**src/rtl/decl_stream_arbiter.sv**
```systemverilog
// decl_stream_arbiter
// Shares one intcheck declaration checker between two byte sources. Each source fills a
// private FIFO. Complete statements (terminated by ';') are granted round-robin and replayed
// to the checker back-to-back. The tagged pass/fail result is then reported.
//
// Ports:
//   clk, reset_n          clock, synchronous active-low reset
//   s0_*/s1_*             source byte streams (data/valid in, ready out)
//   chk_in, chk_rst       byte and active-high reset driven to the checker
//   chk_out               checker verdict, valid the cycle after ';' is clocked in
//   res_valid/src/ok      one-cycle tagged result strobe
//   ovf_err               sticky per-source overflow flags
//   ok_cnt0, ok_cnt1      per-source legal-declaration counters (wrap at 256)
module decl_stream_arbiter #(
  parameter int unsigned DEPTH = 16
) (
  input  logic       clk,
  input  logic       reset_n,
  input  logic [7:0] s0_data,
  input  logic       s0_valid,
  output logic       s0_ready,
  input  logic [7:0] s1_data,
  input  logic       s1_valid,
  output logic       s1_ready,
  output logic [7:0] chk_in,
  output logic       chk_rst,
  input  logic       chk_out,
  output logic       res_valid,
  output logic       res_src,
  output logic       res_ok,
  output logic [1:0] ovf_err,
  output logic [7:0] ok_cnt0,
  output logic [7:0] ok_cnt1
);

  localparam int unsigned AW = $clog2(DEPTH);
  localparam int unsigned PW = AW + 1;
  localparam logic [7:0] Semi = 8'h3B;

  typedef enum logic [1:0] {StIdle, StStream, StCapture} state_e;

  state_e state_q, state_d;
  logic   gnt_q, gnt_d;
  logic   last_q, last_d;

  logic [1:0][PW-1:0] wr_ptr_q, wr_ptr_d;
  logic [1:0][PW-1:0] rd_ptr_q, rd_ptr_d;
  logic [1:0][PW-1:0] stmt_cnt_q, stmt_cnt_d;
  logic [1:0]         ovf_q, ovf_d;
  logic [1:0][7:0]    ok_cnt_q, ok_cnt_d;

  logic [7:0] mem_q [2][DEPTH];

  logic [1:0][7:0]    in_data;
  logic [1:0]         in_valid;
  logic [1:0][PW-1:0] occ;
  logic [1:0]         full, push, pop, flush, cand;
  logic [7:0]         head;

  assign in_data[0]  = s0_data;
  assign in_data[1]  = s1_data;
  assign in_valid[0] = s0_valid;
  assign in_valid[1] = s1_valid;

  // Head of the granted FIFO; only meaningful in StStream.
  assign head = mem_q[gnt_q][rd_ptr_q[gnt_q][AW-1:0]];

  // FIFO bookkeeping
  always_comb begin
    wr_ptr_d   = wr_ptr_q;
    rd_ptr_d   = rd_ptr_q;
    stmt_cnt_d = stmt_cnt_q;
    ovf_d      = ovf_q;
    occ        = '0;
    full       = '0;
    push       = '0;
    pop        = '0;
    flush      = '0;
    cand       = '0;
    for (int i = 0; i < 2; i++) begin
      occ[i]   = wr_ptr_q[i] - rd_ptr_q[i];
      full[i]  = (occ[i] == PW'(DEPTH));
      // ready is !full of registered pointers, so valid never reaches ready combinationally
      push[i]  = in_valid[i] && !full[i];
      pop[i]   = (state_q == StStream) && (gnt_q == 1'(i));
      // A full FIFO with no terminator can never drain: drop its contents
      flush[i] = full[i] && (stmt_cnt_q[i] == '0);
      cand[i]  = (stmt_cnt_q[i] != '0);

      wr_ptr_d[i]   = wr_ptr_q[i] + PW'(push[i]);
      rd_ptr_d[i]   = rd_ptr_q[i] + PW'(pop[i]);
      stmt_cnt_d[i] = stmt_cnt_q[i]
                    + PW'(push[i] && (in_data[i] == Semi))
                    - PW'(pop[i] && (head == Semi));
      if (flush[i]) begin
        // push is impossible here (full), stmt_cnt is already zero
        wr_ptr_d[i] = '0;
        rd_ptr_d[i] = '0;
        ovf_d[i]    = 1'b1;
      end
    end
  end

  // Arbitration FSM next state
  always_comb begin
    state_d  = state_q;
    gnt_d    = gnt_q;
    last_d   = last_q;
    ok_cnt_d = ok_cnt_q;
    unique case (state_q)
      StIdle: begin
        if (cand != 2'b00) begin
          // Non-last source wins when it has a statement, else the last one does
          gnt_d   = cand[~last_q] ? ~last_q : last_q;
          last_d  = gnt_d;
          state_d = StStream;
        end
      end
      StStream: begin
        if (head == Semi) state_d = StCapture;
      end
      StCapture: begin
        if (chk_out) ok_cnt_d[gnt_q] = ok_cnt_q[gnt_q] + 8'd1;
        state_d = StIdle;
      end
      default: state_d = StIdle;
    endcase
  end

  always_ff @(posedge clk) begin
    if (!reset_n) begin
      state_q    <= StIdle;
      gnt_q      <= 1'b0;
      last_q     <= 1'b1;
      wr_ptr_q   <= '0;
      rd_ptr_q   <= '0;
      stmt_cnt_q <= '0;
      ovf_q      <= '0;
      ok_cnt_q   <= '0;
    end else begin
      state_q    <= state_d;
      gnt_q      <= gnt_d;
      last_q     <= last_d;
      wr_ptr_q   <= wr_ptr_d;
      rd_ptr_q   <= rd_ptr_d;
      stmt_cnt_q <= stmt_cnt_d;
      ovf_q      <= ovf_d;
      ok_cnt_q   <= ok_cnt_d;
    end
  end

  // FIFO storage needs no reset; pointers define validity.
  always_ff @(posedge clk) begin
    for (int i = 0; i < 2; i++) begin
      if (push[i]) mem_q[i][wr_ptr_q[i][AW-1:0]] <= in_data[i];
    end
  end

  // Outputs decoded from registered state only
  assign s0_ready  = !full[0];
  assign s1_ready  = !full[1];
  assign chk_rst   = (state_q == StIdle);
  assign chk_in    = (state_q == StStream) ? head : 8'h00;
  assign res_valid = (state_q == StCapture);
  assign res_src   = gnt_q;
  assign res_ok    = (state_q == StCapture) && chk_out;
  assign ovf_err   = ovf_q;
  assign ok_cnt0   = ok_cnt_q[0];
  assign ok_cnt1   = ok_cnt_q[1];

endmodule

```
**config.mk**
```make
export PLATFORM = asap7
export DESIGN_NAME = decl_stream_arbiter
export DESIGN_NICKNAME = d
export VERILOG_FILES = /design/src/rtl/decl_stream_arbiter.sv
export SDC_FILE = /design/constraint.sdc
export NUM_CORES = 1
export LEC_CHECK = 0
export BUFFER_PORTS_ARGS = -buffer_cell BUFx4_ASAP7_75t_R
export CORE_MARGIN = 1
export CORE_UTILIZATION = 50
export CORNER = BC
export CTS_BUF_LIST = BUFx8_ASAP7_75t_R BUFx16f_ASAP7_75t_R
export DETAILED_ROUTE_END_ITERATION = 10
export GPL_TIMING_DRIVEN = 0
export PLACE_DENSITY_LB_ADDON = 0.1
export REMOVE_ABC_BUFFERS = 1
export SETUP_SLACK_MARGIN = 40.0
export SLEW_MARGIN = 5
export SYNTH_ARGS = -nofsm -noshare
export SYNTH_HDL_FRONTEND = slang
export SYNTH_SLANG_ARGS = --single-unit
```
**constraint.sdc**
```tcl
# times in ps, capacitances in fF
create_clock -name clk -period 990 [get_ports clk]
set_clock_uncertainty 5 [all_clocks]
set_input_delay 99 -clock clk [delete_from_list [all_inputs] [get_ports clk]]
set_output_delay 99 -clock clk [all_outputs]
set_load 5 [all_outputs]
```
==> impl_metrics.tcl, run 1 <==
set metrics [dict create \
    fin_tns_setup_ps 0 \
    syn_inst 1741 \
    routabilityCongestion 0.583 \
    die_h_um 23.1 \
    avgSynthCellArea_um2 0.128 \
    cp_top_family "compound AO/OA/AOI/OAI gates" \
    nNetsFinal 1732 \
    grt_max_degree 72 \
    clock_latency_ps 65 \
    antenna_cells 0 \
    m2_length_mm 2.19 \
    syn2layout_area_growth_pct 4.66 \
    reg2reg_slack_ps 356 \
    wl_m4_um 461 \
    fill_cells 2318 \
    r2r-end "stmt_cnt_q[4]$_SDFF_PN0_" \
    tightest_slew_ps 245 \
    leakagePower_uw 0.168 \
    routed_wl_mm 5.28 \
    drt_iter0_drc 302 \
    clk_pin_slew_worst_paths_ps 12 \
    max_clock_freq_mhz 1580 \
    yosys_warnings 1 \
    hold_slack_ps 31.3 \
    hp-start "mem_q[1][78]$_DFFE_PP_" \
    path_cells "NAND2x2, OA21x2, OA211x2, NOR2x1, AO221x1, OAI22x1, AND5x2, AND4x1, XNOR2x2, NOR2x2, FAx1, OR4x1, INVx1, AO21x1, XNOR2x2, AND2x2" \
    root_buffer "BUFx8" \
    critical_path.most_common_cell "XNOR2x2" \
    reg2reg_from "res_src$_SDFFE_PN0P_" \
    min_path_cells 1 \
    worst_ep_required_time_ps 1039 \
    routedWlPerCell_um 2.79 \
    cp.arrival_ps 683 \
    cts-htree-levels 2 \
    wl_m3_mm 2.53 \
    maxSlewViolCount 0 \
    period_needed_ps 634 \
    grt_overflow 0 \
    finalSetupViolations 0 \
    cap_violations 0 \
    ir_drop_mv 1.66 \
    vias 15400 \
    postCtsHoldBufs 0 \
    drc 0 \
    rows 78 \
    powerDensity_nw_per_um2 4570 \
    postCtsSetupBuffers 0 \
    async_reset_ff_share_pct 0 \
    status "completed" \
    avgViaCountPerCell 8.17 \
    path_buf_inv 1 \
    slowest_delay_ps 109 \
    cts_tree "done" \
    dr.pass1.iters 4 \
    core_um2 445 \
    period_share_pct 64.0 \
    worst_setup_path_end_kind "register" \
    die_area_um2 536 \
    top_level_ports 53 \
    final_hold_viol_count 0 \
    holdPathEnd "mem_q[1][78]$_DFFE_PP_" \
    synth-main-ff-cell "DFFHQNx1" \
    io_buffer_count 52 \
    startpoint_type "register" \
    antenna_left 0 \
    slew_headroom_pct 23.4 \
    grt_pass1_vias 13200 \
    ys_ff_latch 309 \
    cp_slowest_cell "DFFHQNx1" \
    cts_sinks 309 \
    synth-seq-area-share_pct 40.3 \
    grt_pass1_wl_mm 7.72 \
    post-dp-hpwl_mm 3.27 \
    path_class "reg -> reg" \
    cts_resized 0 \
    numCtsBuffers 38 \
    rsz0062_at_grt "false" \
    start_util_pct 50.3 \
    drive_gt1_share_pct 37.0 \
    die_w_um 23.1 \
    critPathMaxFanout 71 \
    grt_usage_pct 11.7 \
    hp-class "reg -> reg" \
    netlist_area_um2 223 \
    clock_path_buffers 3 \
    ys_types 44 \
    reg2regPathDepth 16 \
]
## metrics by stage
stage / cells / cell area, um^2 / total power, uW / utilization (%) / setup slack [ps]
3_5_place_dp: 1825 / 225 / 700 / 50.6 / 364
4_1_cts: 1890 / 234 / 1070 / 52.6 / 368
6_report: 1890 / 234 / 1070 / 52.6 / 356
2_1_floorplan: 1610 / 213 / 675 / - / 77.4
5_1_grt: 1890 / 234 / 1090 / 52.6 / 337
3_3_place_gp: 1818 / 223 / 699 / 50.2 / -200
## area by class of cell
| class | instances | area [um^2] | share of cell area (%) |
|---|---|---|---|
| Multi-Input combinational cell | 1194 | 118 | 50.7 |
| Sequential cell | 309 | 90.1 | 38.5 |
| Clock buffer | 45 | 7.87 | 3.37 |
| Timing Repair Buffer | 59 | 7.20 | 3.08 |
| Inverter | 107 | 4.74 | 2.03 |
| Tap cell | 156 | 4.55 | 1.94 |
| Clock inverter | 20 | 0.919 | 0.393 |
## cell families after synthesis
kind of cell             Yosys count  synth area share, %
AO/OA/AOI/OAI                    519                 24.9
XOR/XNOR                          29                 2.08
adder cells (fa/ha/maj)            2                0.183
buffers and inverters            238                 6.67
flip-flops                       309                 40.3
AND/OR/NAND/NOR                  644                 25.8
## cells in the mapped netlist (all sizes together), types with 28 or more instances
cell,number,area (um^2)
BUF,131,10.2
AO21,95,8.34
AND3,59,5.16
NAND2,359,31.5
OA21,267,27.3
OR2,31,2.80
AND2,93,8.25
DFFHQN,309,90.1
OR3,34,2.97
INV,107,4.72
OA211,88,10.3
NOR2,28,2.51
## power by group
part	internal, uW	leakage (uW)	total [uW]	switching (uW)
Sequential	527	0.0425	548	21.4
Clock	209	0.00722	383	173
Combinational	77.6	0.118	138	60.0
Total	814	0.168	1070	255
## worst reg2reg max path, stage delays in order, from the launching register on
cell and delay [ps]:
DFFHQNx1 109, NAND2x2 70, OA21x2 107, OA211x2 67
NOR2x1 10, AO221x1 28, OAI22x1 20, AND5x2 37
AND4x1 30, XNOR2x2 30, NOR2x2 8, FAx1 21
OR4x1 31, INVx1 7, AO21x1 12, XNOR2x2 21
AND2x2 14
## sequential cells by signal, indices dropped and copies added (netlist names), named ones only
signal and count:
rd_ptr_q 10, ovf_err 2, stmt_cnt_q 10, wr_ptr_q 10, last_q 1, ok_cnt0 8
state_q 2, res_src 1, ok_cnt1 8, mem_q 256
## layout by cell type, fill, tap and decap left out, types with 2 or more instances in the layout
cell type  instances
XOR2x2            13
AOI22x1            7
INVx3              2
OA31x2             4
NAND2x2            2
NOR2x1            27
OA21x2           267
OR2x2             30
AO221x1            3
AO33x2            11
OR3x1             34
AO22x1             9
FAx1               2
NOR3x1             2
AO21x1            93
BUFx4             52
AOI21x1            8
BUFx8             45
AOI221x1           2
OA211x2           88
AND3x1            59
XNOR2x2           16
AO21x2             2
AND4x1            12
BUFx12             2
OAI21x1           16
NAND2x1          357
OR4x1             17
INVx2              3
AND2x4             2
OR5x1              7
INVx1            122
DFFHQNx1         308
BUFx16f            3
AOI211x1           5
AND2x2            91
## metal layers
metal  vias up  GRT usage [%]  share of wire, %
M7           -              0                 0
M6           0              0                 0
M5           2           2.05               1.8
M4          87           2.42               8.7
M3         774           23.6                48
M2        8771           28.9                42
M1        5800              -                 -
## worst max-delay path by stage
stage / from / endpoint / slack [ps] / cells past startpoint
floorplan: register / stmt_cnt_q[4]$_SDFF_PN0_ / 77 / 15
global placement: register / stmt_cnt_q[4]$_SDFF_PN0_ / -200 / 15
detailed placement: res_src$_SDFFE_PN0P_ / stmt_cnt_q[4]$_SDFF_PN0_ / 364 / 18
CTS: res_src$_SDFFE_PN0P_ / stmt_cnt_q[4]$_SDFF_PN0_ / 368 / 16
global route: res_src$_SDFFE_PN0P_ / stmt_cnt_q[4]$_SDFF_PN0_ / 337 / 16
finish: res_src$_SDFFE_PN0P_ / stmt_cnt_q[4]$_SDFF_PN0_ / 356 / 16
Note: power is estimated with default switching activity, not from simulation.
==> run 2, diff against run 1 <==
- clock period: 990 -> 530 ps (I/O delays scaled with it)
==> run 2 against run 1 <==
Compared with the run above:
- core utilization grew 0.99 points
- count of clock-buffer cells in the layout unchanged
- global-route usage grew 0.41 points
- register-to-register slack worse by 320 ps
- first-iteration DRC count up 0.99%
- non-clock buffer count is 28 higher
- sequential share of layout area decreased by 0.70 points
- clock power increased by 87%
- largest cell class unchanged
==> impl_metrics.tcl, run 2 (synthesis gave the netlist of run 1 again) <==
set metrics [dict create \
    cts_tree "done" \
    fill_cells 2319 \
    placed_area_um2 225 \
    final_common_cell "NAND2x1" \
    period_needed_ps 491 \
    numCtsBuffers 38 \
    path_class "reg -> reg" \
    maxSlewViolCount 0 \
    hp-class "in -> reg" \
    stdcell_count 1922 \
    critPathMaxFanout 57 \
    reg2regPathDepth 18 \
    grt_pass1_wl_mm 7.93 \
    avgViaCountPerCell 8.27 \
    r2r-end "stmt_cnt_q[4]$_SDFF_PN0_" \
    drc 0 \
    min_path_cells 3 \
    reg2reg_slack_ps 39 \
    ir_drop_mv 3.11 \
    finalPower_uw 2000 \
    grt_overflow 0 \
    drt_iter0_drc 305 \
    rsz0062_at_grt "false" \
    antenna_cells 0 \
    hp-start "s1_data[6]" \
    cap_violations 0 \
    clock_path_buffers 3 \
    cts_sinks 309 \
    postCtsHoldBufs 0 \
    grt_max_degree 58 \
    die_w_um 23.1 \
    period_share_pct 92.6 \
    dr.pass1.iters 6 \
    cp_slowest_cell "DFFHQNx3" \
    die_area_um2 536 \
    dp.cells 1825 \
    die_h_um 23.1 \
    routedWlPerCell_um 2.91 \
    io_buffer_count 52 \
    grt_usage_pct 12.1 \
    leakagePower_uw 0.175 \
    antenna_left 0 \
    postLayoutCellArea_um2 238 \
    path_cells "BUFx16f, BUFx16f, AND2x4, AO21x1, OR2x2, OA211x2, OR5x1, OAI21x1, AND5x2, AND4x1, XNOR2x2, NOR2x2, FAx1, OR4x1, INVx1, AO21x1, XNOR2x2, AND2x2" \
    root_buffer "BUFx8" \
    final_hold_viol_count 0 \
    cts-htree-levels 2 \
    grt_pass1_vias 13400 \
    clock_latency_ps 64 \
    routabilityCongestion 0.583 \
    fin_tns_setup_ps 0 \
    hold_slack_ps 17.0 \
    nNetsFinal 1764 \
    vias 15900 \
    rows 78 \
    tightest_slew_ps 134 \
    largest_reg_flops 256 \
    startpoint_type "register" \
    slew_headroom_pct 58.3 \
    holdPathEnd "mem_q[1][102]$_DFFE_PP_" \
    worst_ep_required_time_ps 579 \
    syn2layout_area_growth_pct 6.63 \
    finalSetupViolations 0 \
    top_level_ports 53 \
    drive_gt1_share_pct 38.2 \
    cp_top_family "simple AND/OR/NAND/NOR gates" \
    cp.arrival_ps 540 \
    worst_setup_path_end_kind "register" \
    start_util_pct 50.3 \
    post-dp-hpwl_mm 3.27 \
    slowest_delay_ps 56 \
    layout_common_cells "NAND2x1 (357), DFFHQNx1 (307), OA21x2 (270)" \
    max_clock_freq_mhz 2040 \
    clk_pin_slew_worst_paths_ps 12 \
    status "completed" \
    core_um2 445 \
    routed_wl_mm 5.60 \
    powerDensity_nw_per_um2 8390 \
    path_buf_inv 3 \
]
[run 2: cell types whose count changed in the layout (fill, tap and decap cells not counted), moves of 3 or more]
cell,before,now
BUFx3,0,18
AND2x4,2,9
AND2x2,91,84
OA21x2,267,270
BUFx6f,0,5
[run 2: layout make-up]
class | count | area (um^2) | area share [%]
repair inverters | 1 | 0.117 | 0.0489
well taps | 156 | 4.55 | 1.91
clock buffers | 45 | 7.87 | 3.30
multi-input cells | 1197 | 119 | 50.0
clock inverters | 20 | 0.919 | 0.385
flip-flops and latches | 309 | 90.2 | 37.8
repair buffers | 87 | 10.4 | 4.34
inverters | 107 | 5.13 | 2.15
[run 2: worst max-delay path by stage]
| stage | slack [ps] | cells past startpoint | from | endpoint |
|---|---|---|---|---|
| 2_1_floorplan | -383 | 15 | register | stmt_cnt_q[4]$_SDFF_PN0_ |
| 3_3_place_gp | -660 | 15 | register | stmt_cnt_q[4]$_SDFF_PN0_ |
| 3_5_place_dp | -96 | 18 | res_src$_SDFFE_PN0P_ | stmt_cnt_q[4]$_SDFF_PN0_ |
| 4_1_cts | 42 | 17 | res_src$_SDFFE_PN0P_ | stmt_cnt_q[4]$_SDFF_PN0_ |
| 5_1_grt | 32 | 18 | register | stmt_cnt_q[4]$_SDFF_PN0_ |
| 6_report | 39 | 18 | register | stmt_cnt_q[4]$_SDFF_PN0_ |
[run 2: worst reg2reg max path, delay by kind of cell (launching register included)]
family                   cells  stage delay, ps
AND/OR/NAND/NOR              8             232
adder cells (fa/ha/maj)      1              22
AO/OA/AOI/OAI                4              68
buffers and inverters        3              48
flip-flops                   1              56
XOR/XNOR                     2              50
[run 2: through the flow]
step / util (%) / worst slack [ps]
after detailed placement: 50.6 / -96.0
final: 53.6 / 39.0
after global routing: 53.6 / 31.9
after CTS: 53.0 / 41.6
after global placement: 50.2 / -660
after floorplan: - / -383
[run 2: routing by layer]
metal | GRT usage, % | wire, um | share of wire [%] | vias to the layer above
M7 | 0 | 0 | 0 | -
M6 | 0 | 0 | 0 | 0
M5 | 2.05 | 105 | 1.9 | 0
M4 | 2.84 | 574 | 10 | 103
M3 | 24.3 | 2680 | 48 | 954
M2 | 29.7 | 2240 | 40 | 8969
M1 | - | - | - | 5870
[run 2: what timing repair did]
action / in CTS / in global routing
setup buffers: 12 / 13
endpoints found under the setup margin: 20 / 2
cloned: 3 / 4
pin swaps: 2 / 7
gates resized for setup: 8 / 20
[run 2: where the power goes]
group,internal (uW),switching [uW],leakage (uW)
registers,984,40.0,0.0426
logic,147,114,0.125
clock network,391,324,0.00722
total,1520,478,0.175
==> run 3, diff against run 2 <==
- MAX_ROUTING_LAYER: unset -> M5
- clock period: 530 -> 522 ps (I/O delays scaled with it)
==> run 3 against run 2 <==
Compared with the run above:
- core utilization up 0.098 points
- die area unchanged
- critical endpoint unchanged
- critical path type unchanged
- final area rose by 0.18%
==> impl_metrics.tcl, run 3 (synthesis gave the netlist of run 1 again) <==
set metrics [dict create \
    status "completed" \
    grt_max_degree 58 \
    tightest_slew_ps 132 \
    reg2reg_from "res_src$_SDFFE_PN0P_" \
    multi_input_area_um2 119 \
    fin_tns_setup_ps 0 \
    clock_latency_ps 64 \
    vias 15800 \
    reg2reg_slack_ps 48 \
    crit_cells 17 \
    largest_reg_flops 256 \
    startpoint "res_src$_SDFFE_PN0P_" \
    maxSlewViolCount 0 \
    antenna_left 0 \
    leakagePower_uw 0.176 \
    grt_util_m4_pct 2.73 \
    cp.arrival_ps 523 \
    reg2regPathDepth 17 \
    clk_pin_slew_worst_paths_ps 12 \
    routabilityCongestion 0.635 \
    post-dp-hpwl_mm 3.27 \
    path_class "reg -> reg" \
    layout_common_cells "NAND2x1 (357), DFFHQNx1 (307), OA21x2 (270)" \
    cp_slowest_cell "DFFHQNx3" \
    clock_path_buffers 3 \
    top_level_ports 53 \
    max_clock_freq_mhz 2110 \
    period_share_pct 90.8 \
    powerDensity_nw_per_um2 8510 \
    root_buffer "BUFx8" \
    critPathMaxFanout 17 \
    worst_setup_path_end_kind "register" \
    grt_usage_pct 15.8 \
    antenna_cells 0 \
    finalSetupViolations 0 \
    final_hold_viol_count 0 \
    grt_overflow 0 \
    hp-class "in -> reg" \
    routed_wl_mm 5.64 \
    drc 0 \
    drt_iter0_drc 298 \
    slew_headroom_pct 58.8 \
    worst_ep_required_time_ps 571 \
    seqCellArea_um2 90.2 \
    numCtsBuffers 38 \
    cts-htree-levels 2 \
    endpoint "stmt_cnt_q[4]$_SDFF_PN0_" \
    dp.cells 1825 \
    slowest_delay_ps 48 \
    path_cells "BUFx3, INVx3, AO21x2, AND2x4, OA211x2, OR4x1, OAI22x1, AND5x2, AND4x1, XNOR2x2, NOR2x2, FAx1, OR4x1, INVx1, AO21x1, XNOR2x2, AND2x2" \
    gr-max-usage-layer "M2" \
    ir_drop_mv 3.16 \
    syn2layout_area_growth_pct 6.83 \
    final_common_cell "NAND2x1" \
    drive_gt1_share_pct 38.3 \
    avgViaCountPerCell 8.22 \
    die_w_um 23.1 \
    rsz0062_at_grt "false" \
    fill_cells 2324 \
    period_needed_ps 474 \
    grt_pass1_wl_mm 7.93 \
    r2r-end "stmt_cnt_q[4]$_SDFF_PN0_" \
    startpoint_type "register" \
    die_area_um2 536 \
    dp_slack_ps -104 \
    dr.pass1.iters 4 \
    grt_pass1_vias 13400 \
    cap_violations 0 \
    path_buf_inv 3 \
    fin_ws_ps 48.1 \
    start_util_pct 50.3 \
    use_m2_pct 29.8 \
    cts_sinks 309 \
    die_h_um 23.1 \
    m3_usage_pct 24.4 \
    core_um2 445 \
    finalPower_uw 2030 \
    rows 78 \
    stdcell_count 1924 \
    routedWlPerCell_um 2.93 \
    cts_tree "done" \
    io_buffer_count 52 \
    cp_top_family "simple AND/OR/NAND/NOR gates" \
    nNetsFinal 1766 \
]
-- run 3: cell types whose count changed in the layout (fill, tap and decap cells not counted) --
cell / change
AND2x2: -1
AND2x4: +1
BUFx3: -1
BUFx6f: +2
BUFx8: +1
-- run 3: worst min-delay path, cell delays in order --
cell and delay, ps:
BUFx4 25, NOR2x1 11, AOI21x1 6
-- run 3: metrics by stage --
step	util, %	cell area (um^2)	hold slack [ps]
final	53.7	239	15.9
after global routing	53.7	239	13.6
after CTS	53.0	236	13.1
after detailed placement	50.6	225	31.3
after global placement	50.2	223	31.0
after floorplan	-	213	30.1
-- run 3: how the worst min path moves through the flow --
stage / start / to / slack (ps) / cells after the start
floorplan: mem_q[1][78]$_DFFE_PP_ / mem_q[1][78]$_DFFE_PP_ / 30 / 1
global placement: mem_q[1][102]$_DFFE_PP_ / mem_q[1][102]$_DFFE_PP_ / 31 / 1
detailed placement: mem_q[1][78]$_DFFE_PP_ / mem_q[1][78]$_DFFE_PP_ / 31 / 1
CTS: s1_data[6] / mem_q[1][102]$_DFFE_PP_ / 13 / 3
global route: s1_data[6] / mem_q[1][102]$_DFFE_PP_ / 14 / 3
finish: s1_data[6] / mem_q[1][102]$_DFFE_PP_ / 16 / 3
-- run 3: layout make-up --
class                      instances  share of cell area (%)
multi-input combinational       1197                    50.0
sequential                       309                    37.8
timing repair buffer              89                    4.49
clock buffer                      45                    3.30
inverter                         107                    2.15
tap                              156                    1.91
clock inverter                    20                   0.385
timing repair inverter             1                  0.0489
-- run 3: what timing repair did --
| action | in CTS | in global routing |
|---|---|---|
| endpoints found under the setup margin | 20 | 3 |
| pin swaps | 3 | 9 |
| setup buffers | 12 | 14 |
| gates cloned | 3 | 5 |
| hold endpoints to repair | 0 | 0 |
| resized for setup | 17 | 12 |
| hold buffers | 0 | 0 |
-- run 3: routing by layer --
metal | vias to the layer above | wire [um]
M4 | 96 | 534
M7 | - | 0
M6 | 0 | 0
M3 | 893 | 2690
M1 | 5874 | -
M5 | 0 | 110
M2 | 8956 | 2310
-- run 3: power by group --
group	internal, uW	switching (uW)	leakage (uW)
clock network	397	330	0.00722
logic	149	116	0.126
registers	999	40.8	0.0426
total	1550	487	0.176
